This design was run with modified .lib files in place of the original ASAP7 PDK's. Gate delays, capacitances and power were changed (see the excerpt below), so these are not the results of the original ASAP7. The PDK's .lef, .gds and wire RC files are unchanged.

--- src/rtl/vga_console_ctl.sv ---
`timescale 1ns/1ps
// Purpose: byte-stream text console engine; writes glyphs, handles CR/LF/BS/FF, scrolls the 80x40 text RAM.
// Latency: printable/BS write strobes the cycle after acceptance, idle again one cycle later; scroll 6320 cycles, clear 3200.
// Backpressure: in_ready (== idle) low for the whole of any RAM sequence; a held byte is taken on the first idle edge.
//
// Ports:
//   clk, reset_n              core clock, synchronous active-low reset
//   in_valid/in_char/in_ready byte input handshake
//   mem_strobe/mem_rw/mem_addr/mem_wdata/mem_rdata  text RAM core-side port (rdata one cycle after a read)
//   crx/cry                   cursor to the VGA core: 1-based column, 0-based row
//   busy                      inverse of in_ready

`ifndef VIDEO_ADDR
`define VIDEO_ADDR 32'h000B_8000
`endif

module vga_console_ctl #(
    parameter logic [31:0] VIDEO_ADDR = `VIDEO_ADDR,
    parameter int          ROWS       = 40,
    parameter int          COLS       = 80,
    parameter logic [7:0]  BLANK      = 8'h20
) (
    input  logic        clk,
    input  logic        reset_n,
    input  logic        in_valid,
    input  logic [7:0]  in_char,
    output logic        in_ready,
    output logic        mem_strobe,
    output logic        mem_rw,
    output logic [31:0] mem_addr,
    output logic [31:0] mem_wdata,
    input  logic [7:0]  mem_rdata,
    output logic [6:0]  crx,
    output logic [5:0]  cry,
    output logic        busy
);

    localparam logic [2:0] S_IDLE    = 3'd0;
    localparam logic [2:0] S_PUT     = 3'd1;
    localparam logic [2:0] S_SCR_RD  = 3'd2;
    localparam logic [2:0] S_SCR_WR  = 3'd3;
    localparam logic [2:0] S_SCR_CLR = 3'd4;
    localparam logic [2:0] S_CLR     = 3'd5;

    localparam logic [11:0] COLS12    = 12'(COLS);
    localparam logic [11:0] LAST_COPY = 12'((ROWS - 1) * COLS - 1);
    localparam logic [11:0] LAST_CELL = 12'(ROWS * COLS - 1);
    localparam logic [6:0]  COLS_M1   = 7'(COLS - 1);
    localparam logic [5:0]  ROWS_M1   = 6'(ROWS - 1);

    logic [2:0]  state;
    logic [6:0]  cx;
    logic [5:0]  cy;
    logic [11:0] idx;
    logic        put_adv;   // PUT advances the cursor (printable) or not (backspace blank)
    logic [7:0]  wdata_q;
    logic [11:0] cur_idx;

    function automatic logic [31:0] cell_addr(input logic [11:0] i);
        return VIDEO_ADDR + {20'b0, i};
    endfunction

    assign cur_idx  = 12'(cy) * COLS12 + {5'b0, cx};
    assign in_ready = (state == S_IDLE);
    assign busy     = ~in_ready;
    assign crx      = cx + 7'd1;
    assign cry      = cy;

    // Scroll copy forwards the read data straight through in the write cycle,
    // since it only arrives the cycle after the read strobe.
    assign mem_wdata = (state == S_SCR_WR) ? {24'b0, mem_rdata} : {24'b0, wdata_q};

    // Outputs are registered together with the state they belong to, so
    // mem_strobe is high exactly while the FSM sits in an access state.
    always_ff @(posedge clk) begin
        if (!reset_n) begin
            state      <= S_IDLE;
            cx         <= '0;
            cy         <= '0;
            idx        <= '0;
            put_adv    <= 1'b0;
            mem_strobe <= 1'b0;
            mem_rw     <= 1'b0;
            mem_addr   <= VIDEO_ADDR;
            wdata_q    <= '0;
        end else begin
            mem_strobe <= 1'b0;
            case (state)
                S_IDLE: begin
                    if (in_valid) begin
                        case (in_char)
                            8'h0D: cx <= '0;
                            8'h0A: begin
                                cx <= '0;
                                if (cy == ROWS_M1) begin
                                    state      <= S_SCR_RD;
                                    idx        <= '0;
                                    mem_strobe <= 1'b1;
                                    mem_rw     <= 1'b0;
                                    mem_addr   <= cell_addr(COLS12);
                                end else begin
                                    cy <= cy + 6'd1;
                                end
                            end
                            8'h08: begin
                                // No reverse wrap: backspace at column 0 does nothing.
                                if (cx != '0) begin
                                    cx         <= cx - 7'd1;
                                    state      <= S_PUT;
                                    put_adv    <= 1'b0;
                                    mem_strobe <= 1'b1;
                                    mem_rw     <= 1'b1;
                                    mem_addr   <= cell_addr(cur_idx - 12'd1);
                                    wdata_q    <= BLANK;
                                end
                            end
                            8'h0C: begin
                                state      <= S_CLR;
                                idx        <= '0;
                                mem_strobe <= 1'b1;
                                mem_rw     <= 1'b1;
                                mem_addr   <= VIDEO_ADDR;
                                wdata_q    <= BLANK;
                            end
                            default: begin
                                state      <= S_PUT;
                                put_adv    <= 1'b1;
                                mem_strobe <= 1'b1;
                                mem_rw     <= 1'b1;
                                mem_addr   <= cell_addr(cur_idx);
                                wdata_q    <= in_char;
                            end
                        endcase
                    end
                end
                S_PUT: begin
                    state <= S_IDLE;
                    if (put_adv) begin
                        if (cx == COLS_M1) begin
                            cx <= '0;
                            if (cy == ROWS_M1) begin
                                state      <= S_SCR_RD;
                                idx        <= '0;
                                mem_strobe <= 1'b1;
                                mem_rw     <= 1'b0;
                                mem_addr   <= cell_addr(COLS12);
                            end else begin
                                cy <= cy + 6'd1;
                            end
                        end else begin
                            cx <= cx + 7'd1;
                        end
                    end
                end
                S_SCR_RD: begin
                    state      <= S_SCR_WR;
                    mem_strobe <= 1'b1;
                    mem_rw     <= 1'b1;
                    mem_addr   <= cell_addr(idx);
                end
                S_SCR_WR: begin
                    idx        <= idx + 12'd1;
                    mem_strobe <= 1'b1;
                    if (idx == LAST_COPY) begin
                        // idx+1 is the first cell of the bottom row.
                        state    <= S_SCR_CLR;
                        mem_rw   <= 1'b1;
                        mem_addr <= cell_addr(idx + 12'd1);
                        wdata_q  <= BLANK;
                    end else begin
                        state    <= S_SCR_RD;
                        mem_rw   <= 1'b0;
                        mem_addr <= cell_addr(idx + 12'd1 + COLS12);
                    end
                end
                S_SCR_CLR, S_CLR: begin
                    if (idx == LAST_CELL) begin
                        state <= S_IDLE;
                        if (state == S_CLR) begin
                            cx <= '0;
                            cy <= '0;
                        end
                    end else begin
                        idx        <= idx + 12'd1;
                        mem_strobe <= 1'b1;
                        mem_rw     <= 1'b1;
                        mem_addr   <= cell_addr(idx + 12'd1);
                    end
                end
                default: state <= S_IDLE;
            endcase
        end
    end

endmodule

--- config.mk ---
export PLATFORM = asap7
export DESIGN_NAME = vga_console_ctl
export DESIGN_NICKNAME = d
export VERILOG_FILES = /design/src/rtl/vga_console_ctl.sv
export SDC_FILE = /design/constraint.sdc
export NUM_CORES = 1
export LEC_CHECK = 0
export ABC_AREA = 1
export BC_NLDM_LIB_FILES = /design/modified/asap7sc7p5t_AO_RVT_FF_nldm_211120.lib /design/modified/asap7sc7p5t_INVBUF_RVT_FF_nldm_220122.lib /design/modified/asap7sc7p5t_OA_RVT_FF_nldm_211120.lib /design/modified/asap7sc7p5t_SIMPLE_RVT_FF_nldm_211120.lib /design/modified/asap7sc7p5t_SEQ_RVT_FF_nldm_220123.lib
export BUFFER_PORTS_ARGS = -buffer_cell BUFx4_ASAP7_75t_R
export CAP_MARGIN = 30
export CORE_UTILIZATION = 58
export CORNER = BC
export DETAILED_ROUTE_END_ITERATION = 8
export HOLD_SLACK_MARGIN = 6.0
export PLACE_DENSITY = 0.86
export SYNTH_ARGS = -nofsm -noshare
export SYNTH_HDL_FRONTEND = slang
export SYNTH_SLANG_ARGS = --single-unit
--- constraint.sdc ---
# times in ps, capacitances in fF
create_clock -name clk -period 252 [get_ports clk]
set_clock_uncertainty 15 [all_clocks]
set_input_delay 0 -clock clk [delete_from_list [all_inputs] [get_ports clk]]
set_output_delay 0 -clock clk [all_outputs]
set_load 3 [all_outputs]
--- asap7_excerpts/config.mk ---
# From asap7/config.mk (excerpt)
# The design's config.mk overrides what is set with ?=.
export DONT_USE_CELLS          = *x1p*_ASAP7* *xp*_ASAP7*
export DONT_USE_CELLS          += SDF* ICG*
export MIN_ROUTING_LAYER       ?= M2
export MIN_CLK_ROUTING_LAYER   ?= M4
export MAX_ROUTING_LAYER       ?= M7
--- asap7_excerpts/tech.lef ---
# From asap7/lef/asap7_tech_1x_201209.lef (excerpt)
LAYER M1
  TYPE ROUTING ;
  DIRECTION VERTICAL ;
  PITCH 0.036 ;
  WIDTH 0.018 ;
END M1
LAYER M2
  TYPE ROUTING ;
  DIRECTION HORIZONTAL ;
  WIDTH 0.018 ;
  PITCH 0.045 0.036 ;
END M2
LAYER M3
  TYPE ROUTING ;
  DIRECTION VERTICAL ;
  PITCH 0.036 ;
  WIDTH 0.018 ;
END M3
LAYER M4
  TYPE ROUTING ;
  DIRECTION HORIZONTAL ;
  PITCH 0.048 ;
  WIDTH 0.024 ;
END M4
LAYER M5
  TYPE ROUTING ;
  DIRECTION VERTICAL ;
  PITCH 0.048 ;
  WIDTH 0.024 ;
END M5
LAYER M6
  TYPE ROUTING ;
  DIRECTION HORIZONTAL ;
  PITCH 0.064 ;
  WIDTH 0.032 ;
END M6
LAYER M7
  TYPE ROUTING ;
  DIRECTION VERTICAL ;
  PITCH 0.064 ;
  WIDTH 0.032 ;
  TYPE ROUTING ;
  DIRECTION VERTICAL ;
END M7
# From asap7/lef/asap7sc7p5t_28_R_1x_220121a.lef (excerpt)
SITE asap7sc7p5t
  CLASS CORE ;
  SIZE 0.054 BY 0.270 ;
END asap7sc7p5t
--- asap7_excerpts/setRC.tcl ---
# From asap7/setRC.tcl (excerpt)
# Resistance in kohm and capacitance in fF, per um of wire. Final timing uses extracted values instead.
set_layer_rc -layer M2 -resistance 4.62311E-02 -capacitance 1.84542E-01
set_layer_rc -layer M3 -resistance 3.63251E-02 -capacitance 1.53955E-01
set_layer_rc -layer M4 -resistance 2.03083E-02 -capacitance 1.89434E-01
set_layer_rc -layer M5 -resistance 1.93005E-02 -capacitance 1.71593E-01
set_layer_rc -layer M6 -resistance 1.18619E-02 -capacitance 1.76146E-01
set_layer_rc -layer M7 -resistance 1.25311E-02 -capacitance 1.47030E-01
set_wire_rc -signal -resistance 3.23151E-02 -capacitance 1.73323E-01
set_wire_rc -clock -resistance 5.13971E-02 -capacitance 1.44549E-01
--- asap7_excerpts/modified/cells.lib ---
/* Modified .lib (not the original ASAP7 values) */
/* Excerpt of the modified library that the flow read. Cells: for some kinds of gate, the type with
   the most instances after synthesis of the first run. Some cells of the worst setup path after
   synthesis of the first run are included. Delay tables are given for some arcs of that path, cut
   to the rows and columns near its slews and loads. Of an arc's conditions, only those that set its
   delay on the path are kept. The other tables are samples, cut to their first index points. All
   files have the units and conditions of the first. Everything else is left out. */
/* /design/modified/asap7sc7p5t_AO_RVT_FF_nldm_211120.lib (modified) */
library (asap7sc7p5t_AO_RVT_FF_nldm_211120) {
  delay_model : table_lookup;
  capacitive_load_unit (1,ff);
  leakage_power_unit : "1pW";
  time_unit : "1ps";
  voltage_unit : "1V";
  nom_voltage : 0.77;
  lu_table_template (delay_template_7x7_x1) {
    variable_1 : input_net_transition;
    variable_2 : total_output_net_capacitance;
  }
  cell (AO21x1_ASAP7_75t_R) {
    area : 0.08748;
    leakage_power () {
      value : 71.3531;
    }
    pin (Y) {
      direction : output;
      function : "(A1 * A2) + (B)";
      timing () {
        related_pin : "A1";
        timing_sense : positive_unate;
        timing_type : combinational;
        cell_rise (delay_template_7x7_x1) {
          index_1 ("5, 10");
          index_2 ("0.72, 1.44");
          values ( \
            "10.7058, 12.6808", \
            "11.4681, 13.4463" \
          );
        }
      }
    }
    pin (A1) {
      direction : input;
      capacitance : 0.77501;
    }
    pin (A2) {
      direction : input;
      capacitance : 0.792716;
    }
    pin (B) {
      direction : input;
      capacitance : 0.793079;
    }
  }
}
/* /design/modified/asap7sc7p5t_INVBUF_RVT_FF_nldm_220122.lib (modified) */
library (asap7sc7p5t_INVBUF_RVT_FF_nldm_211120) {
  lu_table_template (delay_template_7x7_x1) {
    variable_1 : input_net_transition;
    variable_2 : total_output_net_capacitance;
  }
  cell (BUFx2_ASAP7_75t_R) {
    area : 0.0729;
    leakage_power () {
      value : 59.1454;
    }
    pin (Y) {
      direction : output;
      function : "A";
    }
    pin (A) {
      direction : input;
      capacitance : 0.709762;
    }
  }
  cell (BUFx3_ASAP7_75t_R) {
    area : 0.08748;
    pin (Y) {
      direction : output;
      function : "A";
      timing () {
        related_pin : "A";
        timing_sense : positive_unate;
        timing_type : combinational;
        cell_rise (delay_template_7x7_x1) {
          index_1 ("5, 10, 20");
          index_2 ("5.76, 11.52");
          values ( \
            "10.0245, 13.3196", \
            "10.9519, 14.2423", \
            "12.6445, 15.9083" \
          );
        }
      }
    }
    pin (A) {
      direction : input;
      capacitance : 0.853021;
    }
  }
  cell (INVx1_ASAP7_75t_R) {
    area : 0.04374;
    leakage_power () {
      value : 24.136;
    }
    pin (Y) {
      direction : output;
      function : "!A";
      timing () {
        related_pin : "A";
        timing_sense : negative_unate;
        timing_type : combinational;
        cell_fall (delay_template_7x7_x1) {
          index_1 ("10, 20");
          index_2 ("2.88, 5.76");
          values ( \
            "8.07249, 12.762", \
            "10.1948, 15.0869" \
          );
        }
      }
    }
    pin (A) {
      direction : input;
      capacitance : 0.929854;
    }
  }
}
/* /design/modified/asap7sc7p5t_OA_RVT_FF_nldm_211120.lib (modified) */
library (asap7sc7p5t_OA_RVT_FF_nldm_211120) {
  lu_table_template (delay_template_7x7_x1) {
    variable_1 : input_net_transition;
    variable_2 : total_output_net_capacitance;
  }
  cell (OA21x2_ASAP7_75t_R) {
    area : 0.10206;
    leakage_power () {
      value : 87.6108;
    }
    pin (Y) {
      direction : output;
      function : "(A1 * B) + (A2 * B)";
      timing () {
        related_pin : "A1";
        timing_sense : positive_unate;
        timing_type : combinational;
        cell_rise (delay_template_7x7_x1) {
          index_1 ("5, 10, 20");
          index_2 ("1.44, 2.88, 5.76");
          values ( \
            "11.8351, 13.75, 17.03", \
            "12.941, 14.8563, 18.1338", \
            "15.0612, 16.9568, 20.2276" \
          );
        }
      }
    }
    pin (A1) {
      direction : input;
      capacitance : 0.859516;
    }
    pin (A2) {
      direction : input;
      capacitance : 0.901401;
    }
    pin (B) {
      direction : input;
      capacitance : 0.884486;
    }
  }
}
/* /design/modified/asap7sc7p5t_SIMPLE_RVT_FF_nldm_211120.lib (modified) */
library (asap7sc7p5t_SIMPLE_RVT_FF_nldm_250407) {
  lu_table_template (delay_template_7x7) {
    variable_1 : input_net_transition;
    variable_2 : total_output_net_capacitance;
  }
  power_lut_template (power_template_7x7) {
    variable_1 : input_transition_time;
    variable_2 : total_output_net_capacitance;
  }
  cell (AND3x1_ASAP7_75t_R) {
    area : 0.08748;
    cell_leakage_power : 81.2477;
    leakage_power () {
      value : 81.2477;
    }
    pin (Y) {
      direction : output;
      function : "(A * B * C)";
      timing () {
        related_pin : "A";
        timing_sense : positive_unate;
        timing_type : combinational;
        cell_rise (delay_template_7x7) {
          index_1 ("5, 10");
          index_2 ("0.72, 1.44, 2.88");
          values ( \
            "16.0344, 18.6404, 23.0903", \
            "17.3127, 19.9042, 24.3472" \
          );
        }
      }
    }
    pin (A) {
      direction : input;
      capacitance : 0.614123;
    }
    pin (B) {
      direction : input;
      capacitance : 0.5757;
    }
    pin (C) {
      direction : input;
      capacitance : 0.606692;
    }
  }
  cell (FAx1_ASAP7_75t_R) {
    area : 0.20412;
    cell_leakage_power : 196.331;
    leakage_power () {
      value : 196.331;
    }
    pin (CON) {
      direction : output;
      function : "(!A * !B) + (!A * !CI) + (!B * !CI)";
      timing () {
        related_pin : "CI";
        timing_sense : negative_unate;
        timing_type : combinational;
        when : "(A * !B)";
        cell_fall (delay_template_7x7) {
          index_1 ("5, 10, 20, 40");
          index_2 ("0.72, 1.44");
          values ( \
            "6.9232, 8.83852", \
            "7.83632, 9.76657", \
            "9.66748, 11.6587", \
            "12.1318, 14.7567" \
          );
        }
      }
    }
    pin (SN) {
      direction : output;
      function : "(A * B * !CI) + (A * !B * CI) + (!A * B * CI) + (!A * !B * !CI)";
    }
    pin (A) {
      direction : input;
      capacitance : 2.96276;
    }
    pin (B) {
      direction : input;
      capacitance : 3.25087;
    }
    pin (CI) {
      direction : input;
      capacitance : 2.39437;
    }
  }
  cell (NAND2x1_ASAP7_75t_R) {
    area : 0.08748;
    cell_leakage_power : 76.6739;
    leakage_power () {
      value : 76.6739;
    }
    pin (Y) {
      direction : output;
      function : "(!A) + (!B)";
      timing () {
        related_pin : "B";
        timing_sense : negative_unate;
        timing_type : combinational;
        cell_rise (delay_template_7x7) {
          index_1 ("5, 10, 20, 40");
          index_2 ("2.88, 5.76, 11.52");
          values ( \
            "7.85741, 12.7761, 22.4896", \
            "8.88973, 13.8429, 23.5875", \
            "11.0495, 16.0118, 25.7917", \
            "14.5913, 20.4074, 30.2419" \
          );
        }
      }
    }
    pin (A) {
      direction : input;
      capacitance : 1.38109;
    }
    pin (B) {
      direction : input;
      capacitance : 1.3831;
    }
  }
  cell (NOR2x1_ASAP7_75t_R) {
    area : 0.08748;
    cell_leakage_power : 41.2856;
    leakage_power () {
      value : 41.2856;
    }
    pin (Y) {
      direction : output;
      function : "(!A * !B)";
      internal_power () {
        related_pin : "B";
        rise_power (power_template_7x7) {
          index_1 ("5, 10");
          index_2 ("0.72, 1.44, 2.88");
          values ( \
            "0.489533, 0.500846, 0.509945", \
            "0.476955, 0.486336, 0.4987" \
          );
        }
      }
    }
    pin (A) {
      direction : input;
      capacitance : 1.32912;
    }
    pin (B) {
      direction : input;
      capacitance : 1.34711;
    }
  }
  cell (NOR3x1_ASAP7_75t_R) {
    area : 0.16038;
    pin (Y) {
      direction : output;
      function : "(!A * !B * !C)";
      timing () {
        related_pin : "B";
        timing_sense : negative_unate;
        timing_type : combinational;
        cell_fall (delay_template_7x7) {
          index_1 ("20, 40, 80");
          index_2 ("2.88, 5.76");
          values ( \
            "10.597, 14.5821", \
            "13.6309, 18.2156", \
            "17.7338, 23.6911" \
          );
        }
      }
    }
    pin (A) {
      direction : input;
      capacitance : 1.75098;
    }
    pin (B) {
      direction : input;
      capacitance : 1.70372;
    }
    pin (C) {
      direction : input;
      capacitance : 1.65578;
    }
  }
  cell (OR4x1_ASAP7_75t_R) {
    area : 0.10206;
    cell_leakage_power : 59.4124;
    leakage_power () {
      value : 59.4124;
    }
    pin (Y) {
      direction : output;
      function : "(A) + (B) + (C) + (D)";
      timing () {
        related_pin : "A";
        timing_sense : positive_unate;
        timing_type : combinational;
        cell_rise (delay_template_7x7) {
          index_1 ("5, 10");
          index_2 ("0.72, 1.44, 2.88");
          values ( \
            "6.04146, 7.28886, 9.62826", \
            "6.90468, 8.15358, 10.4998" \
          );
        }
      }
    }
    pin (A) {
      direction : input;
      capacitance : 0.821163;
    }
    pin (B) {
      direction : input;
      capacitance : 0.767056;
    }
    pin (C) {
      direction : input;
      capacitance : 0.765418;
    }
    pin (D) {
      direction : input;
      capacitance : 0.788054;
    }
  }
  cell (TIELOx1_ASAP7_75t_R) {
    area : 0.04374;
    cell_leakage_power : 1.10459;
    leakage_power () {
      value : 1.10459;
    }
    pin (L) {
      direction : output;
      function : "0";
    }
  }
  cell (XOR2x2_ASAP7_75t_R) {
    area : 0.16038;
    cell_leakage_power : 100.941;
    leakage_power () {
      value : 100.941;
    }
    pin (Y) {
      direction : output;
      function : "(A * !B) + (!A * B)";
      timing () {
        related_pin : "B";
        timing_sense : positive_unate;
        timing_type : combinational;
        when : "!A";
        cell_fall (delay_template_7x7) {
          index_1 ("5, 10");
          index_2 ("1.44, 2.88");
          values ( \
            "12.3871, 14.088", \
            "13.1761, 14.876" \
          );
        }
      }
      internal_power () {
        related_pin : "B";
        rise_power (power_template_7x7) {
          index_1 ("5, 10");
          index_2 ("1.44, 2.88");
          values ( \
            "1.58837, 1.60496", \
            "1.57333, 1.59327" \
          );
        }
      }
    }
    pin (A) {
      direction : input;
      capacitance : 0.955993;
    }
    pin (B) {
      direction : input;
      capacitance : 1.03847;
    }
  }
}
/* /design/modified/asap7sc7p5t_SEQ_RVT_FF_nldm_220123.lib (modified) */
library (asap7sc7p5t_SEQ_RVT_FF_nldm_220123) {
  lu_table_template (delay_template_7x7) {
    variable_1 : input_net_transition;
    variable_2 : total_output_net_capacitance;
  }
  power_lut_template (passive_power_template_7x1) {
    variable_1 : input_transition_time;
  }
  cell (DFFHQNx1_ASAP7_75t_R) {
    area : 0.2916;
    leakage_power () {
      value : 135.628;
    }
    pin (QN) {
      direction : output;
      function : "IQN";
      timing () {
        related_pin : "CLK";
        timing_sense : non_unate;
        timing_type : rising_edge;
        cell_rise (delay_template_7x7) {
          index_1 ("5, 10");
          index_2 ("0.72, 1.44");
          values ( \
            "22.2782, 24.4769", \
            "23.3163, 25.4887" \
          );
        }
      }
    }
    pin (CLK) {
      direction : input;
      capacitance : 0.615972;
      internal_power () {
        when : "(!D * !QN)";
        fall_power (passive_power_template_7x1) {
          index_1 ("5, 10, 20");
          values ( \
            "1.03651, 1.02815, 1.0207" \
          );
        }
      }
    }
    pin (D) {
      direction : input;
      capacitance : 0.733193;
    }
    ff (IQN,IQNN) {
      clocked_on : "CLK";
      next_state : "!D";
    }
  }
}
(results with the modified .lib)
* Word-level counts from Yosys, hierarchy flattened
Cells that the tools add are included.
** Operators by class
- Mux-type cells :: 67
- Multipliers :: 1
- Bitwise logic cells :: 2
- Equality and inequality tests :: 28
- Add/sub/neg operators :: 12
- Reduce and logical (&&, ||, !) cells :: 17
** Operators by type and width (number)
- two-way mux 32 bit :: 6
- one-hot mux 32 bit (5 select lines) :: 1
- one-hot mux 32 bit (4 select lines) :: 1
- adder 20 x 12 -> 21 bit, first input constant :: 5
- two-way mux 12 bit :: 5
- one-hot mux 12 bit (4 select lines) :: 1
- two-way mux 6 bit :: 7
- two-way mux 7 bit :: 6
- equality test 8 x 4 -> 1 bit, second input constant :: 4
- two-way mux 8 bit :: 4
- equality test 12 bit, second input constant :: 2
- one-hot mux 12 bit (2 select lines) :: 1
- one-hot mux 8 bit (3 select lines) :: 1
- two-way mux 21 bit :: 1
- one-hot mux 7 bit (3 select lines) :: 1
- AND reduction 7 bit :: 3
- inequality test 2 bit, second input constant :: 9
- one-hot mux 6 bit (3 select lines) :: 1
- one-hot mux 8 bit (2 select lines) :: 1
- two-way mux 3 bit :: 5
- one-hot mux 3 bit (5 select lines) :: 1
- two-way mux 1 bit :: 14
- one-hot mux 7 bit (2 select lines) :: 1
- adder 12 x 1 -> 12 bit, second input constant :: 1
- other kinds (34) :: 45
** Word-level totals
- Bits of input ports :: 19
- Register bits after elaboration :: 71
- Word-level logic and storage cells :: 136

* Longest topological paths before layout
Gate-level depths: netlist of the first run.
- Depth in word-level cells :: 8
- Gate-level depth with buffers :: 18
- Depth with buffers taken out :: 17

* Worst setup path after synthesis of the first run
OpenSTA, ideal clock, no wires.
- Path type :: reg2reg
- Start :: register cy[0], in the netlist cry[0]
- End :: register mem_addr[11]
- Required time :: 227.1 ps
- Setup time :: 9.9 ps
- Cell stages (with the launch flop) :: 18
- Buffers on the path :: 1
- Path slack :: 22.7 ps
- Arrival time :: 204.4 ps
- Cells stage by stage :: DFFHQNx1 BUFx3 INVx1 NAND2x1 FAx1 INVx1 FAx1 NOR3x1 NAND2x1 NOR2x1 NAND2x1 NOR2x1 XOR2x2 NOR2x1 NOR2x1 NOR2x1 NOR2x1 NOR2x1
** On the way
- Cells in the longest elaborated chain, start to end :: 8
- Elaborated cells on any way between the ends :: 13
- Classes of those cells :: add/sub (4); mul (1); eq/ne (1); mux (7)
** Ends and longest elaborated chain
- from (decl) :: RTL line 53 : logic [5:0] cy;
- from (signal assigned) :: RTL line 102 : cy <= cy + 6'd1;
- from (signal assigned) :: RTL line 148 : cy <= cy + 6'd1;
- multiplier 6 x 3 -> 8 bit :: RTL line 63 : assign cur_idx = 12'(cy) * COLS12 + {5'b0, cx};
- adder 12 x 7 -> 12 bit :: RTL line 63
- subtractor 12 x 1 -> 12 bit :: RTL line 113 : mem_addr <= cell_addr(cur_idx - 12'd1);
- adder 20 x 12 -> 21 bit :: RTL line 60 : return VIDEO_ADDR + {20'b0, i};
- two-way mux 32 bit :: RTL line 107 : if (cx != '0) begin
- one-hot mux 32 bit (4 select lines) :: RTL line 91 : case (in_char)
- two-way mux 32 bit :: RTL line 90 : if (in_valid) begin
- one-hot mux 32 bit (5 select lines) * :: RTL line 88 : case (state)
- to (signal assigned) :: RTL line 100 : mem_addr <= cell_addr(COLS12);
- to (signal assigned) :: RTL line 113
- to (signal assigned) :: RTL line 130 : mem_addr <= cell_addr(cur_idx);
- to (decl) :: RTL line 30 : output logic [31:0] mem_addr,
Every way passes the cells marked *; elsewhere a longest branch is shown, timed or not. The select of a mux whose other input is x is not followed.
A chain may end at the register's enable or synchronous reset.

* Worst setup path after layout of the first run
- Start :: register state[2]
- End :: register mem_addr[24]
** On the way
- Cells in the longest elaborated chain, start to end :: 4
- Elaborated cells on any way between the ends :: 16
- Classes of those cells :: eq/ne (11); mux (1); reduce/logical (4)
** Ends and longest elaborated chain
- from (decl) :: RTL line 51 : logic [2:0] state;
- from (signal assigned) :: RTL line 77 : state <= S_IDLE;
- from (signal assigned) :: RTL line 96 : state <= S_SCR_RD;
- from (signal assigned) :: RTL line 109 : state <= S_PUT;
- equality test 3 bit :: RTL line 88
- OR reduction 2 bit :: RTL line 88
- nonzero test 5 bit (no source line) or inequality test 2 bit (tied branches)
- AND reduction 7 bit (no source line)
Several ways; a longest one is shown, not always the timed one.

* The excerpt's cells in the synthesized netlist of the first run
** Cells by type
- NOR2x1 :: number 120, area 10.498 um^2
- INVx1 :: number 90, area 3.937 um^2
- DFFHQNx1 :: number 71, area 20.704 um^2
- NAND2x1 :: number 59, area 5.161 um^2
- OA21x2 :: number 58, area 5.919 um^2
- BUFx2 :: number 41, area 2.989 um^2
- AO21x1 :: number 38, area 3.324 um^2
- XOR2x2 :: number 37, area 5.934 um^2
- NOR3x1 :: number 18, area 2.887 um^2
- AND3x1 :: number 18, area 1.575 um^2
- OR4x1 :: number 13, area 1.327 um^2
- BUFx3 :: number 5, area 0.437 um^2
- FAx1 :: number 4, area 0.816 um^2
- TIELOx1 :: number 1, area 0.044 um^2
- other types (27) :: number 141, area 17.161 um^2
- all cells :: number 714, area 82.712 um^2

* Worst setup path after synthesis of the first run, arc by arc
OpenSTA, ideal clock, no wires.
** Launch
- Path type :: reg2reg
- Launch clock arrival :: 0.0 ps
** Arc by arc
- DFFHQNx1 :: pins CLK to QN, edges rise to rise, slew at the input 0.0 ps, load capacitance 0.85 fF, cell delay 21.7 ps
- BUFx3 :: pins A to Y, edges rise to rise, slew at the input 8.9 ps, load capacitance 8.94 fF, cell delay 12.6 ps
- INVx1 :: pins A to Y, edges rise to fall, slew at the input 13.0 ps, load capacitance 4.34 fF, cell delay 11.1 ps
- NAND2x1 :: pins A to Y, edges fall to rise, slew at the input 16.6 ps, load capacitance 2.39 fF, cell delay 10.4 ps
- FAx1 :: pins CI to CON, edges rise to fall, slew at the input 13.7 ps, load capacitance 0.93 fF, cell delay 9.1 ps
- INVx1 :: pins A to Y, edges fall to rise, slew at the input 15.1 ps, load capacitance 2.39 fF, cell delay 9.2 ps
- FAx1 :: pins CI to SN, edges rise to rise, slew at the input 12.6 ps, load capacitance 3.91 fF, cell delay 41.7 ps
- NOR3x1 :: pins B to Y, edges rise to fall, slew at the input 49.7 ps, load capacitance 4.43 fF, cell delay 17.3 ps
- NAND2x1 :: pins B to Y, edges fall to rise, slew at the input 23.4 ps, load capacitance 3.16 fF, cell delay 12.1 ps
- NOR2x1 :: pins B to Y, edges rise to fall, slew at the input 15.6 ps, load capacitance 2.10 fF, cell delay 7.0 ps
- NAND2x1 :: pins B to Y, edges fall to rise, slew at the input 8.8 ps, load capacitance 3.85 fF, cell delay 10.3 ps
- NOR2x1 :: pins A to Y, edges rise to fall, slew at the input 18.0 ps, load capacitance 1.03 fF, cell delay 6.5 ps
- XOR2x2 :: pins B to Y, edges fall to fall, slew at the input 7.0 ps, load capacitance 1.34 fF, cell delay 12.6 ps
- NOR2x1 :: pins B to Y, edges fall to rise, slew at the input 5.5 ps, load capacitance 1.35 fF, cell delay 4.5 ps
- NOR2x1 :: pins B to Y, edges rise to fall, slew at the input 7.5 ps, load capacitance 1.33 fF, cell delay 4.7 ps
- NOR2x1 :: pins A to Y, edges fall to rise, slew at the input 6.9 ps, load capacitance 1.35 fF, cell delay 5.2 ps
- NOR2x1 :: pins B to Y, edges rise to fall, slew at the input 7.1 ps, load capacitance 1.34 fF, cell delay 4.6 ps
- NOR2x1 :: pins B to Y, edges fall to rise, slew at the input 6.6 ps, load capacitance 0.73 fF, cell delay 3.7 ps
** End of the path
- Arrival time :: 204.4 ps
- Required time :: 227.1 ps
- Path slack :: 22.7 ps

(results with the modified .lib)
==> qor.log, run 1 <==
[route] count of TritonRoute iterations in the first routing pass 6
[flow_run] Maximum Capacitance Violations 0
[layout] diode count 0
[hold_path] startpoint of the most critical hold path in_char[3]
[timing] Max Slew Vio Count 0
[critical_path] crit path max fanout 24
[timing] total setup violations reported at the end of the flow 0
[timing] final hold violation count 0
[critical_path] r2r worst-path depth 11
[critical_path] delay of the slowest cell on the worst path 37 ps
[power] Peak supply drop 4.379 mV
[hold_path] Worst Hold Path Cells 6
[timing] setup_tns 0 ps
[power] static leakage 54.29 nW
[timing] worst slew slack as a fraction of its limit 0.7668
[floorplan] Vert. Die Dim 13.94 um
[logic_synthesis] unique cell type count in the Yosys netlist 41
[clock_tree] clock latency on the worst-skew pair 32 ps
[placed_design] placed cells 860
[timing] portion of the clock cycle consumed by the worst path in the final layout 0.9162
[clock_tree] Num CTS Buffers 9
[placed_design] number of input and output port buffers inserted 75
[critical_path] critical path buffer and inverter count 3
[route] number of design-rule violations left by the first detailed-router iteration 158
[route] Final Routed Wirelength 1810 um
[critical_path] family of cells with the greatest summed delay on the critical path simple AND/OR/NAND/NOR gates
[floorplan] overall die area 194.4 um2
[clock_tree] total of hold buffers inserted after clock tree synthesis 47
[route] number of antenna-violating nets in the routed design 0
[floorplan] horizontal die dimension 13.94 um
[logic_synthesis] sequential fraction of the synthesis area 0.2503
[global_route] global-route usage over all layers 0.1143
[clock_tree] CTS-repair resized insts 0
[logic_synthesis] synthesis-stage register bit count 71
[layout] area delta synth->final 15.72%
[critical_path] kind of end point of the critical path flop
[clock_tree] number of buffers inserted to repair setup after CTS 0
[critical_path] endpoint of the most critical register-to-register path mem_addr[24]$_SDFFE_PN0P_
[placed_design] Setup WS pre-CTS 22.59 ps
[timing] Max Clock Freq 4.331 GHz
[route] vias per cell 6.881
[timing] transition time at the pin with the least slew margin 74.62 ps
[floorplan] starting density of the core 0.5997
[global_route] via count of the first global-routing pass 6017
[hold_path] Hold Path Class in2reg
[critical_path] cell with the most instances on the worst path NOR2x2
[timing] Min Clock Period, post-route 230.9 ps
[clock_tree] clock transition at the registers of the reported paths 13 ps
[clock_tree] Root Driver BUFx4
[power] power density cells 15220 mW/mm2
[critical_path] Cell Chain, Critical Path INVx3 -> NOR2x2 -> INVx2 -> NOR2x2 -> OR4x2 -> INVx3 -> NAND2x1 -> AO21x1 -> AND2x4 -> NOR2x2 -> AND2x2
[logic_synthesis] average footprint of a synthesized cell 0.1158 um2
[logic_synthesis] Mapped Cells 714
[global_route] GRT Residual Overflow 0
[clock_tree] number of sinks driven by the clock tree 71
[route] drt wl/cell 1.961 um
[logic_synthesis] Post-Syn Area 82.71 um2
[clock_tree] number of H-tree levels 3
[timing] final worst hold slack 8.165 ps
[route] via count 6351
[route] remaining routing DRC violations 0
[hold_path] hold worst-path end state[1]$_SDFFE_PN0P_
[layout] fin cells 923
[layout] fraction of final layout cells sized beyond drive strength 1 0.3811
[status] outcome finished, final reports clean
[critical_path] Critical Path Source Type flop
[logic_synthesis] synthesis warning total 1
[timing] Setup WS post-layout 21.12 ps
[critical_path] worst endpoint required time 263 ps
[clock_tree] clock tree from TritonCTS built
[layout] number of fill cells in the layout 723
[critical_path] slack of the worst reg-to-reg path 21 ps
[placed_design] hpwl dp 1375 um
[critical_path] origin of the critical flop-to-flop path state[2]$_SDFFE_PN0P_
[critical_path] arrival time reported for the critical path endpoint 241 ps
[global_route] wire length of the first global-routing pass 2884 um
[timing] unrepaired setup endpoints after global routing false
[global_route] pin count of the biggest net entering global routing 28
[critical_path] Setup CP Type reg2reg
[layout] layout net count 855
[clock_tree] maximum clock insertion buffer count 2
[critical_path] slowest cell on the critical path DFFHQNx1
[placed_design] routability cong. 0.6144
[floorplan] area of the placeable core 137.9 um2
[floorplan] row count 43
[floorplan] Boundary Pins 100
==> registers in the layout, indices dropped and copies added, names as in the netlist, 3 cells and up <==
name      count
mem_addr     32
idx          12
wdata_q       8
cx            7
cry           6
state         3
==> routing by layer <==
layer,GRT usage,part of all wire,wire [um],up-vias
M1,-,-,-,2475
M4,0.03283,0.12,215,67
M6,0,0.0022,4,0
M5,0.03232,0.030,55,4
M7,0,0,0,-
M3,0.2404,0.50,898,486
M2,0.2479,0.35,636,3319
==> cells in the final DEF (no fill, tap or decap), types with 2 or more instances in the layout <==
| master | n |
|---|---|
| INVx4 | 2 |
| OR5x1 | 9 |
| AND3x1 | 18 |
| AND2x4 | 15 |
| FAx1 | 4 |
| AOI21x1 | 18 |
| AO21x2 | 2 |
| NAND2x1 | 59 |
| INVx5 | 2 |
| AO21x1 | 38 |
| OA21x2 | 58 |
| TIELOx1 | 24 |
| AND2x2 | 12 |
| DFFHQNx1 | 71 |
| BUFx4 | 84 |
| INVx2 | 10 |
| XNOR2x2 | 8 |
| OAI21x1 | 15 |
| INVx3 | 5 |
| NOR2x1 | 120 |
| XOR2x2 | 37 |
| OR3x1 | 2 |
| AO32x1 | 6 |
| OA211x2 | 6 |
| AOI221x1 | 2 |
| NOR3x1 | 18 |
| NOR2x2 | 5 |
| BUFx2 | 47 |
| BUFx3 | 12 |
| OR2x2 | 6 |
| OR4x1 | 13 |
| INVx1 | 90 |
| OAI22x1 | 3 |
| AND4x1 | 2 |
| NAND3x1 | 4 |
| OR4x2 | 2 |
| NAND2x2 | 4 |
==> stage by stage <==
step	instance area (um2)	utilization	total power, W
2_1_floorplan	83.72	-	0.001105
3_3_place_gp	90.83	0.6586	0.001163
3_5_place_dp	90.83	0.6586	0.001167
4_1_cts	95.72	0.6940	0.001453
5_1_grt	95.72	0.6940	0.001487
6_report	95.72	0.6940	0.001457
==> worst max-delay path by stage <==
stage	startpoint	to	slack (ps)	depth (start not counted)
after floorplan	cry[0]$_SDFFE_PN0P_	mem_addr[11]$_SDFFE_PN0P_	23	17
after global placement	cry[1]$_SDFFE_PN0P_	mem_addr[11]$_SDFFE_PN0P_	30	14
after global routing	state[2]$_SDFFE_PN0P_	mem_addr[0]$_SDFFE_PN0P_	15	11
after detailed placement	state[2]$_SDFFE_PN0P_	mem_addr[0]$_SDFFE_PN0P_	23	11
after CTS	state[2]$_SDFFE_PN0P_	mem_addr[25]$_SDFFE_PN0P_	26	11
final	state[2]$_SDFFE_PN0P_	mem_addr[24]$_SDFFE_PN0P_	21	11
==> final cells by class <==
class / instances / area [um2] / share of cell area
clock buffers: 9 / 0.9185 / 0.009596
multi-input cells: 489 / 53.00 / 0.5537
clock inverters: 7 / 0.5395 / 0.005636
tie cells: 24 / 1.050 / 0.01097
repair buffers: 135 / 12.28 / 0.1283
flip-flops and latches: 71 / 20.70 / 0.2163
inverters: 102 / 4.724 / 0.04935
well taps: 86 / 2.508 / 0.02620
==> cell usage after synthesis (all sizes together) <==
cell type,count,area (um2)
OR3,2,0.1750
AO21,40,3.528
OAI22,3,0.4374
TIELO,1,0.04374
DFFHQN,71,20.70
OA211,6,0.6998
OA21,58,5.919
AO22,1,0.1312
BUF,51,4.243
AOI221,2,0.4082
OR5,9,1.050
NAND2,63,5.745
NOR2,125,11.23
INV,102,4.724
NAND3,4,0.6415
AO32,6,0.6998
OAI21,15,1.750
NOR3,19,3.178
OR4,15,1.560
AOI211,1,0.1750
FA,4,0.8165
XOR2,37,5.934
OR2,6,0.5249
XNOR2,8,1.283
AND4,2,0.2041
AND3,18,1.575
AND2,27,3.237
AOI21,18,2.100
==> power by group <==
group,internal (W),total [W],switching (W),leakage [nW]
Sequential,0.000648,0.000671,0.0000231,10.3
Clock,0.0000850,0.000289,0.000204,0.743
Combinational,0.000220,0.000497,0.000277,43.2
Total,0.000953,0.00146,0.000504,54.3
==> cell families after synthesis <==
| kind of cell | after synthesis | synth area share |
|---|---|---|
| buffers and inverters | 153 | 0.1084 |
| AND/OR/NAND/NOR | 290 | 0.3520 |
| XOR/XNOR | 45 | 0.08726 |
| AO/OA/AOI/OAI | 150 | 0.1916 |
| adder cells (fa/ha/maj) | 4 | 0.009871 |
| other | 1 | 0.0005288 |
| flip-flops | 71 | 0.2503 |
==> tightest hold or removal path: stages <==
cell	delay (ps)
BUFx2	7
BUFx4	11
INVx1	7
OR5x1	12
OA21x2	13
AOI211x1	10
Note: power is estimated with default switching activity, not from simulation.
==> run 2: changes to the inputs <==
Settings changed: CORE_ASPECT_RATIO set to 1.4.
(results with the modified .lib)
==> run 2 against run 1 <==
Via count is 2.0% lower. First-iteration DRC count is 13% lower. Final area is 1.1% higher. Non-clock buffer count stayed put. Core utilization is 0.76 points lower. Clock-buffer cell count is 3 higher.
==> qor.log, run 2 (synthesis results as in run 1) <==
[timing] Max Clock Freq 4.204 GHz
[clock_tree] clock latency on the worst-skew pair 31 ps
[floorplan] area of the placeable core 141.0 um2
[placed_design] cell area after placement 91.30 um2
[route] WL M2 552 um
[route] sum of M4 wire segment lengths after detailed routing 169 um
[placed_design] routability cong. 0.6070
[critical_path] worst endpoint required time 262 ps
[clock_tree] Root Driver BUFx4
[layout] commonest non-fill, non-tap cells in the layout NOR2x1 (120), INVx1 (90), BUFx4 (84)
[timing] Min Clock Period, post-route 237.9 ps
[timing] total setup violations reported at the end of the flow 0
[timing] worst slew slack as a fraction of its limit 0.6960
[route] drt wl/cell 1.888 um
[route] vias per cell 6.616
[route] remaining routing DRC violations 0
[layout] area delta synth->final 17.03%
[floorplan] Boundary Pins 100
[flow_run] Maximum Capacitance Violations 0
[clock_tree] number of sinks driven by the clock tree 71
[layout] flip-flop count of the largest register after layout 32
[timing] transition time at the pin with the least slew margin 97.28 ps
[layout] layout net count 855
[critical_path] crit path max fanout 24
[route] M3 wirelength from detailed routing 968 um
[status] outcome finished, final reports clean
[route] number of design-rule violations left by the first detailed-router iteration 137
[layout] diode count 0
[clock_tree] clock tree from TritonCTS built
[floorplan] row count 52
[critical_path] Setup CP Type reg2reg
[layout] fraction of final layout cells sized beyond drive strength 1 0.3811
[clock_tree] number of H-tree levels 3
[global_route] pin count of the biggest net entering global routing 28
[power] Peak supply drop 7.976 mV
[timing] setup_tns 0 ps
[timing] final hold violation count 0
[route] number of antenna-violating nets in the routed design 0
[clock_tree] Num CTS Buffers 9
[critical_path] arrival time reported for the critical path endpoint 247 ps
[layout] fin cells 941
[floorplan] Vert. Die Dim 16.13 um
[clock_tree] total of hold buffers inserted after clock tree synthesis 47
[global_route] via count of the first global-routing pass 6107
[layout] register with the most flip-flops mem_addr
[placed_design] Setup WS pre-CTS 20.46 ps
[critical_path] Critical Path Source Type flop
[floorplan] starting density of the core 0.5865
[critical_path] slack of the worst reg-to-reg path 14 ps
[clock_tree] clock transition at the registers of the reported paths 14 ps
[global_route] wire length of the first global-routing pass 2882 um
[placed_design] hpwl dp 1356 um
[clock_tree] CTS-repair resized insts 0
[timing] Max Slew Vio Count 0
[global_route] global-route usage over all layers 0.1125
[route] via count 6226
[placed_design] number of input and output port buffers inserted 75
[clock_tree] number of buffers inserted to repair setup after CTS 0
[global_route] GRT Residual Overflow 0
[timing] portion of the clock cycle consumed by the worst path in the final layout 0.9439
[hold_path] Hold Path Class in2reg
[route] Final Routed Wirelength 1777 um
[power] static leakage 54.70 nW
[floorplan] horizontal die dimension 12.09 um
[clock_tree] maximum clock insertion buffer count 2
[timing] unrepaired setup endpoints after global routing false
[layout] most common cell after layout, fill and taps aside NOR2x1
[power] power density cells 15730 mW/mm2
[critical_path] kind of end point of the critical path flop
[floorplan] overall die area 195.0 um2
[placed_design] placed cells 878
[timing] final worst hold slack 7.974 ps
[timing] Setup WS post-layout 14.13 ps
[route] count of TritonRoute iterations in the first routing pass 4
[layout] post-route cell area 96.80 um2
[layout] largest registers mem_addr: 32 flops, idx: 12 flops, wdata_q: 8 flops
-- run 2: cell types whose count changed in the layout (fill, tap and decap cells not counted) --
cell and delta:
INVx3 -1, INVx5 -1, INVx4 -1, BUFx16f +2, INVx2 -1, BUFx6f -1
BUFx3 +1, INVx6 +1, BUFx8 +1
-- run 2: through the flow --
stage          total power (W)  utilization
3_3_place_gp          0.001163       0.6474
6_report              0.001523       0.6864
4_1_cts               0.001518       0.6864
5_1_grt               0.001549       0.6864
3_5_place_dp          0.001166       0.6474
2_1_floorplan         0.001105            -
-- run 2: path summary, 6_finish.rpt --
check                            startpoint                   endpoint  depth (start not counted)
setup reg to reg      state[2]$_SDFFE_PN0P_  mem_addr[24]$_SDFFE_PN0P_                         11
hold reg to reg   mem_addr[16]$_SDFFE_PN1P_  mem_addr[16]$_SDFFE_PN1P_                          1
hold / removal                   in_char[0]       put_adv$_SDFFE_PN0P_                          6
setup / recovery      state[2]$_SDFFE_PN0P_  mem_addr[24]$_SDFFE_PN0P_                         11
-- run 2: routing by layer --
metal,vias up,global-route usage,part of all wire
M7,-,0,0
M6,0,0,0
M5,0,0.03838,0.049
M4,99,0.03098,0.095
M3,402,0.2622,0.54
M2,3250,0.2081,0.31
M1,2475,-,-
-- run 2: critical path, cell delays in order (launching register included) --
cell,delay (ps)
DFFHQNx1,37
INVx3,11
NOR2x2,10
INVx2,9
NOR2x2,9
OR4x2,27
INVx3,16
NAND2x1,8
AO21x1,17
AND2x4,15
NOR2x2,19
AND2x2,21
-- run 2: final cells by class --
| cell class | count | area, um2 |
|---|---|---|
| tie | 24 | 1.050 |
| timing repair buffer | 135 | 12.22 |
| tap | 104 | 3.033 |
| inverter | 102 | 4.724 |
| fill | 715 | 44.22 |
| multi-input combinational | 489 | 53.00 |
| sequential | 71 | 20.70 |
| clock inverter | 4 | 0.3353 |
| clock buffer | 12 | 1.735 |
-- run 2: power by group --
| group | internal [W] | switching [W] | total (W) |
|---|---|---|---|
| Clock | 0.000149 | 0.000205 | 0.000354 |
| Sequential | 0.000648 | 0.0000230 | 0.000671 |
| Combinational | 0.000221 | 0.000277 | 0.000498 |
==> run 3: changes to the inputs <==
Settings changed: ABC_AREA 1 to not set, PLACE_DENSITY 0.86 to 0.87.
(results with the modified .lib)
==> run 3 against run 2 <==
Combinational power grew 45%. Critical endpoint is now mem_addr[11]$_SDFFE_PN0P_. Register-to-register slack lost 8 ps. Largest power group is now combinational cells. Global-route usage grew 0.87 points.
==> qor.log, run 3 <==
[layout] diode count 0
[floorplan] overall die area 190.8 um2
[logic_synthesis] Yosys top cell by area DFFHQNx1
[hold_path] Worst Hold Path Cells 6
[timing] final hold violation count 0
[timing] total setup violations reported at the end of the flow 0
[logic_synthesis] prevailing post-synth register cell DFFHQNx1
[route] Final Routed Wirelength 1890 um
[timing] unrepaired setup endpoints after global routing false
[clock_tree] CTS-repair resized insts 0
[layout] layout net count 844
[floorplan] horizontal die dimension 11.96 um
[critical_path] r2r worst-path depth 11
[global_route] wire length of the first global-routing pass 2978 um
[power] static leakage 54.95 nW
[logic_synthesis] sequential fraction of the synthesis area 0.2569
[critical_path] kind of end point of the critical path flop
[timing] worst slew slack as a fraction of its limit 0.7616
[clock_tree] clock transition at the registers of the reported paths 15 ps
[floorplan] Vert. Die Dim 15.95 um
[placed_design] routability cong. 0.5850
[clock_tree] clock tree from TritonCTS built
[timing] Min Clock Period, post-route 245.6 ps
[logic_synthesis] synthesis-stage register bit count 71
[route] count of TritonRoute iterations in the first routing pass 4
[logic_synthesis] average footprint of a synthesized cell 0.1137 um2
[logic_synthesis] Mapped Cells 709
[logic_synthesis] cell types occupying the most area after synthesis DFFHQNx1 (26%), OA21x2 (6.5%), BUFx2 (6.4%)
[layout] flip-flop count of the largest register after layout 32
[critical_path] Critical Path Source Type flop
[floorplan] row count 51
[timing] portion of the clock cycle consumed by the worst path in the final layout 0.9746
[layout] largest registers mem_addr: 32 flops, idx: 12 flops, wdata_q: 8 flops
[placed_design] number of input and output port buffers inserted 75
[status] outcome finished, final reports clean
[layout] area delta synth->final 17.28%
[clock_tree] number of sinks driven by the clock tree 71
[layout] sequential cell area 20.70 um2
[global_route] GRT Residual Overflow 0
[clock_tree] maximum clock insertion buffer count 2
[critical_path] endpoint of the most critical register-to-register path mem_addr[11]$_SDFFE_PN0P_
[critical_path] cell with the most instances on the worst path XNOR2x2
[floorplan] starting density of the core 0.5891
[logic_synthesis] Post-Syn Area 80.60 um2
[critical_path] Cell Chain, Critical Path NOR2x1 -> AND2x2 -> FAx1 -> XNOR2x2 -> OR3x1 -> AND4x1 -> AND3x1 -> XNOR2x2 -> XOR2x2 -> AO221x1 -> AND3x2
[hold_path] hold worst-path end wdata_q[3]$_SDFFE_PN0P_
[timing] Max Clock Freq 4.072 GHz
[route] number of design-rule violations left by the first detailed-router iteration 203
[global_route] pin count of the biggest net entering global routing 33
[critical_path] worst endpoint required time 262 ps
[critical_path] slack of the worst reg-to-reg path 6 ps
[layout] register with the most flip-flops mem_addr
[critical_path] origin of the critical flop-to-flop path cry[0]$_SDFFE_PN0P_
[route] drt wl/cell 2.037 um
[placed_design] Setup WS pre-CTS 5.547 ps
[layout] fraction of final layout cells sized beyond drive strength 1 0.4019
[timing] setup_tns 0 ps
[clock_tree] clock latency on the worst-skew pair 31 ps
[route] via count 6798
[layout] area taken by multi-input logic gates 50.23 um2
[global_route] via count of the first global-routing pass 6353
[clock_tree] Root Driver BUFx4
[floorplan] area of the placeable core 136.8 um2
[critical_path] crit path max fanout 5
[power] power density cells 18210 mW/mm2
[critical_path] slowest cell on the critical path DFFHQNx1
[layout] commonest non-fill, non-tap cells in the layout INVx1 (84), BUFx4 (84), DFFHQNx1 (71)
[critical_path] arrival time reported for the critical path endpoint 255 ps
[logic_synthesis] synthesis warning total 1
[clock_tree] number of buffers inserted to repair setup after CTS 0
[critical_path] delay of the slowest cell on the worst path 34 ps
[logic_synthesis] top-area cell type share of the netlist area 0.2569
[clock_tree] Num CTS Buffers 9
[clock_tree] number of H-tree levels 3
[layout] share of the core filled with cells in the final layout 0.6909
[power] Peak supply drop 6.883 mV
[timing] Setup WS post-layout 6.412 ps
[placed_design] hpwl dp 1421 um
[floorplan] Boundary Pins 100
[timing] transition time at the pin with the least slew margin 76.28 ps
[timing] Max Slew Vio Count 0
[route] remaining routing DRC violations 0
[route] vias per cell 7.325
[hold_path] startpoint of the most critical hold path in_char[3]
[clock_tree] total of hold buffers inserted after clock tree synthesis 39
[power] overall power of the completed layout 0.001721 W
[critical_path] Setup CP Type reg2reg
[global_route] global-route usage over all layers 0.1212
[hold_path] Hold Path Class in2reg
[logic_synthesis] most frequent cells after synthesis INVx1 (84), BUFx2 (71), DFFHQNx1 (71)
[flow_run] Maximum Capacitance Violations 0
[route] number of antenna-violating nets in the routed design 0
[logic_synthesis] unique cell type count in the Yosys netlist 45
[layout] number of fill cells in the layout 688
[logic_synthesis] proportion of register bits with asynchronous set or reset after synthesis 0
[logic_synthesis] count leader, synth INVx1
## run 3: changes by cell type after synthesis, sizes merged, moves of 17 or more
cell   previous run  this run
NAND2            63        32
NOR2            125        53
OR3               2        32
AND3             18        35
XOR2             37        10
BUF              51        77
## run 3: kinds of logic (layout without fill, tap and decap cells)
family	count (synthesis)	after routing	synth area share
buf+inv	164	258	0.1194
xor+xnor	29	29	0.05789
other cells	1	24	0.0005427
compound gates	201	201	0.2782
flops	71	71	0.2569
simple gates	238	238	0.2753
fa+ha+maj	5	5	0.01176
## run 3: layout make-up
cell class,instances,share of cell area
tap,102,0.03147
sequential,71,0.2190
timing repair buffer,155,0.1490
tie,24,0.01111
clock buffer,13,0.01496
clock inverter,3,0.002159
inverter,87,0.04088
multi-input combinational,473,0.5314
## run 3: critical path: cells and delay by family, from the launching register on
family | cells | cell delay (ps)
xor gates and xnor gates | 3 | 52
adders and majority gates | 1 | 15
AOI/OAI and AO/OA | 1 | 15
DFF | 1 | 34
and+or+nand+nor | 6 | 109
## run 3: metrics by stage
step / area, um2 / hold slack (ps) / std cells
4_1_cts: 94.52 / 6.633 / 928
3_5_place_dp: 90.06 / 8.881 / 873
6_report: 94.52 / 7.811 / 928
2_1_floorplan: 81.62 / -2.220 / 732
3_3_place_gp: 90.06 / 8.929 / 873
5_1_grt: 94.52 / 8.843 / 928
## run 3: power breakdown
part	switching [W]	internal, W
Clock	0.000180	0.000110
Combinational	0.000385	0.000339
Sequential	0.0000329	0.000674
Total	0.000598	0.00112
## run 3: how the worst max path moves through the flow
stage	from	endpoint	cells past startpoint	slack [ps]
floorplan	cx[4]$_SDFFE_PN0P_	mem_addr[11]$_SDFFE_PN0P_	12	-5
finish	cry[0]$_SDFFE_PN0P_	mem_addr[11]$_SDFFE_PN0P_	11	6
detailed placement	cry[0]$_SDFFE_PN0P_	mem_addr[11]$_SDFFE_PN0P_	11	6
global route	cry[0]$_SDFFE_PN0P_	mem_addr[11]$_SDFFE_PN0P_	11	2
global placement	cry[0]$_SDFFE_PN0P_	mem_addr[11]$_SDFFE_PN0P_	11	13
CTS	cry[0]$_SDFFE_PN0P_	mem_addr[11]$_SDFFE_PN0P_	11	8
## run 3: routing by layer
layer  GRT usage  vias to the layer above  wire [um]
M1             -                     2604          -
M2        0.2377                     3567        566
M3        0.2789                      537       1026
M4       0.03022                       88        218
M5       0.03464                        2         78
M6             0                        0          1
M7             0                        -          0
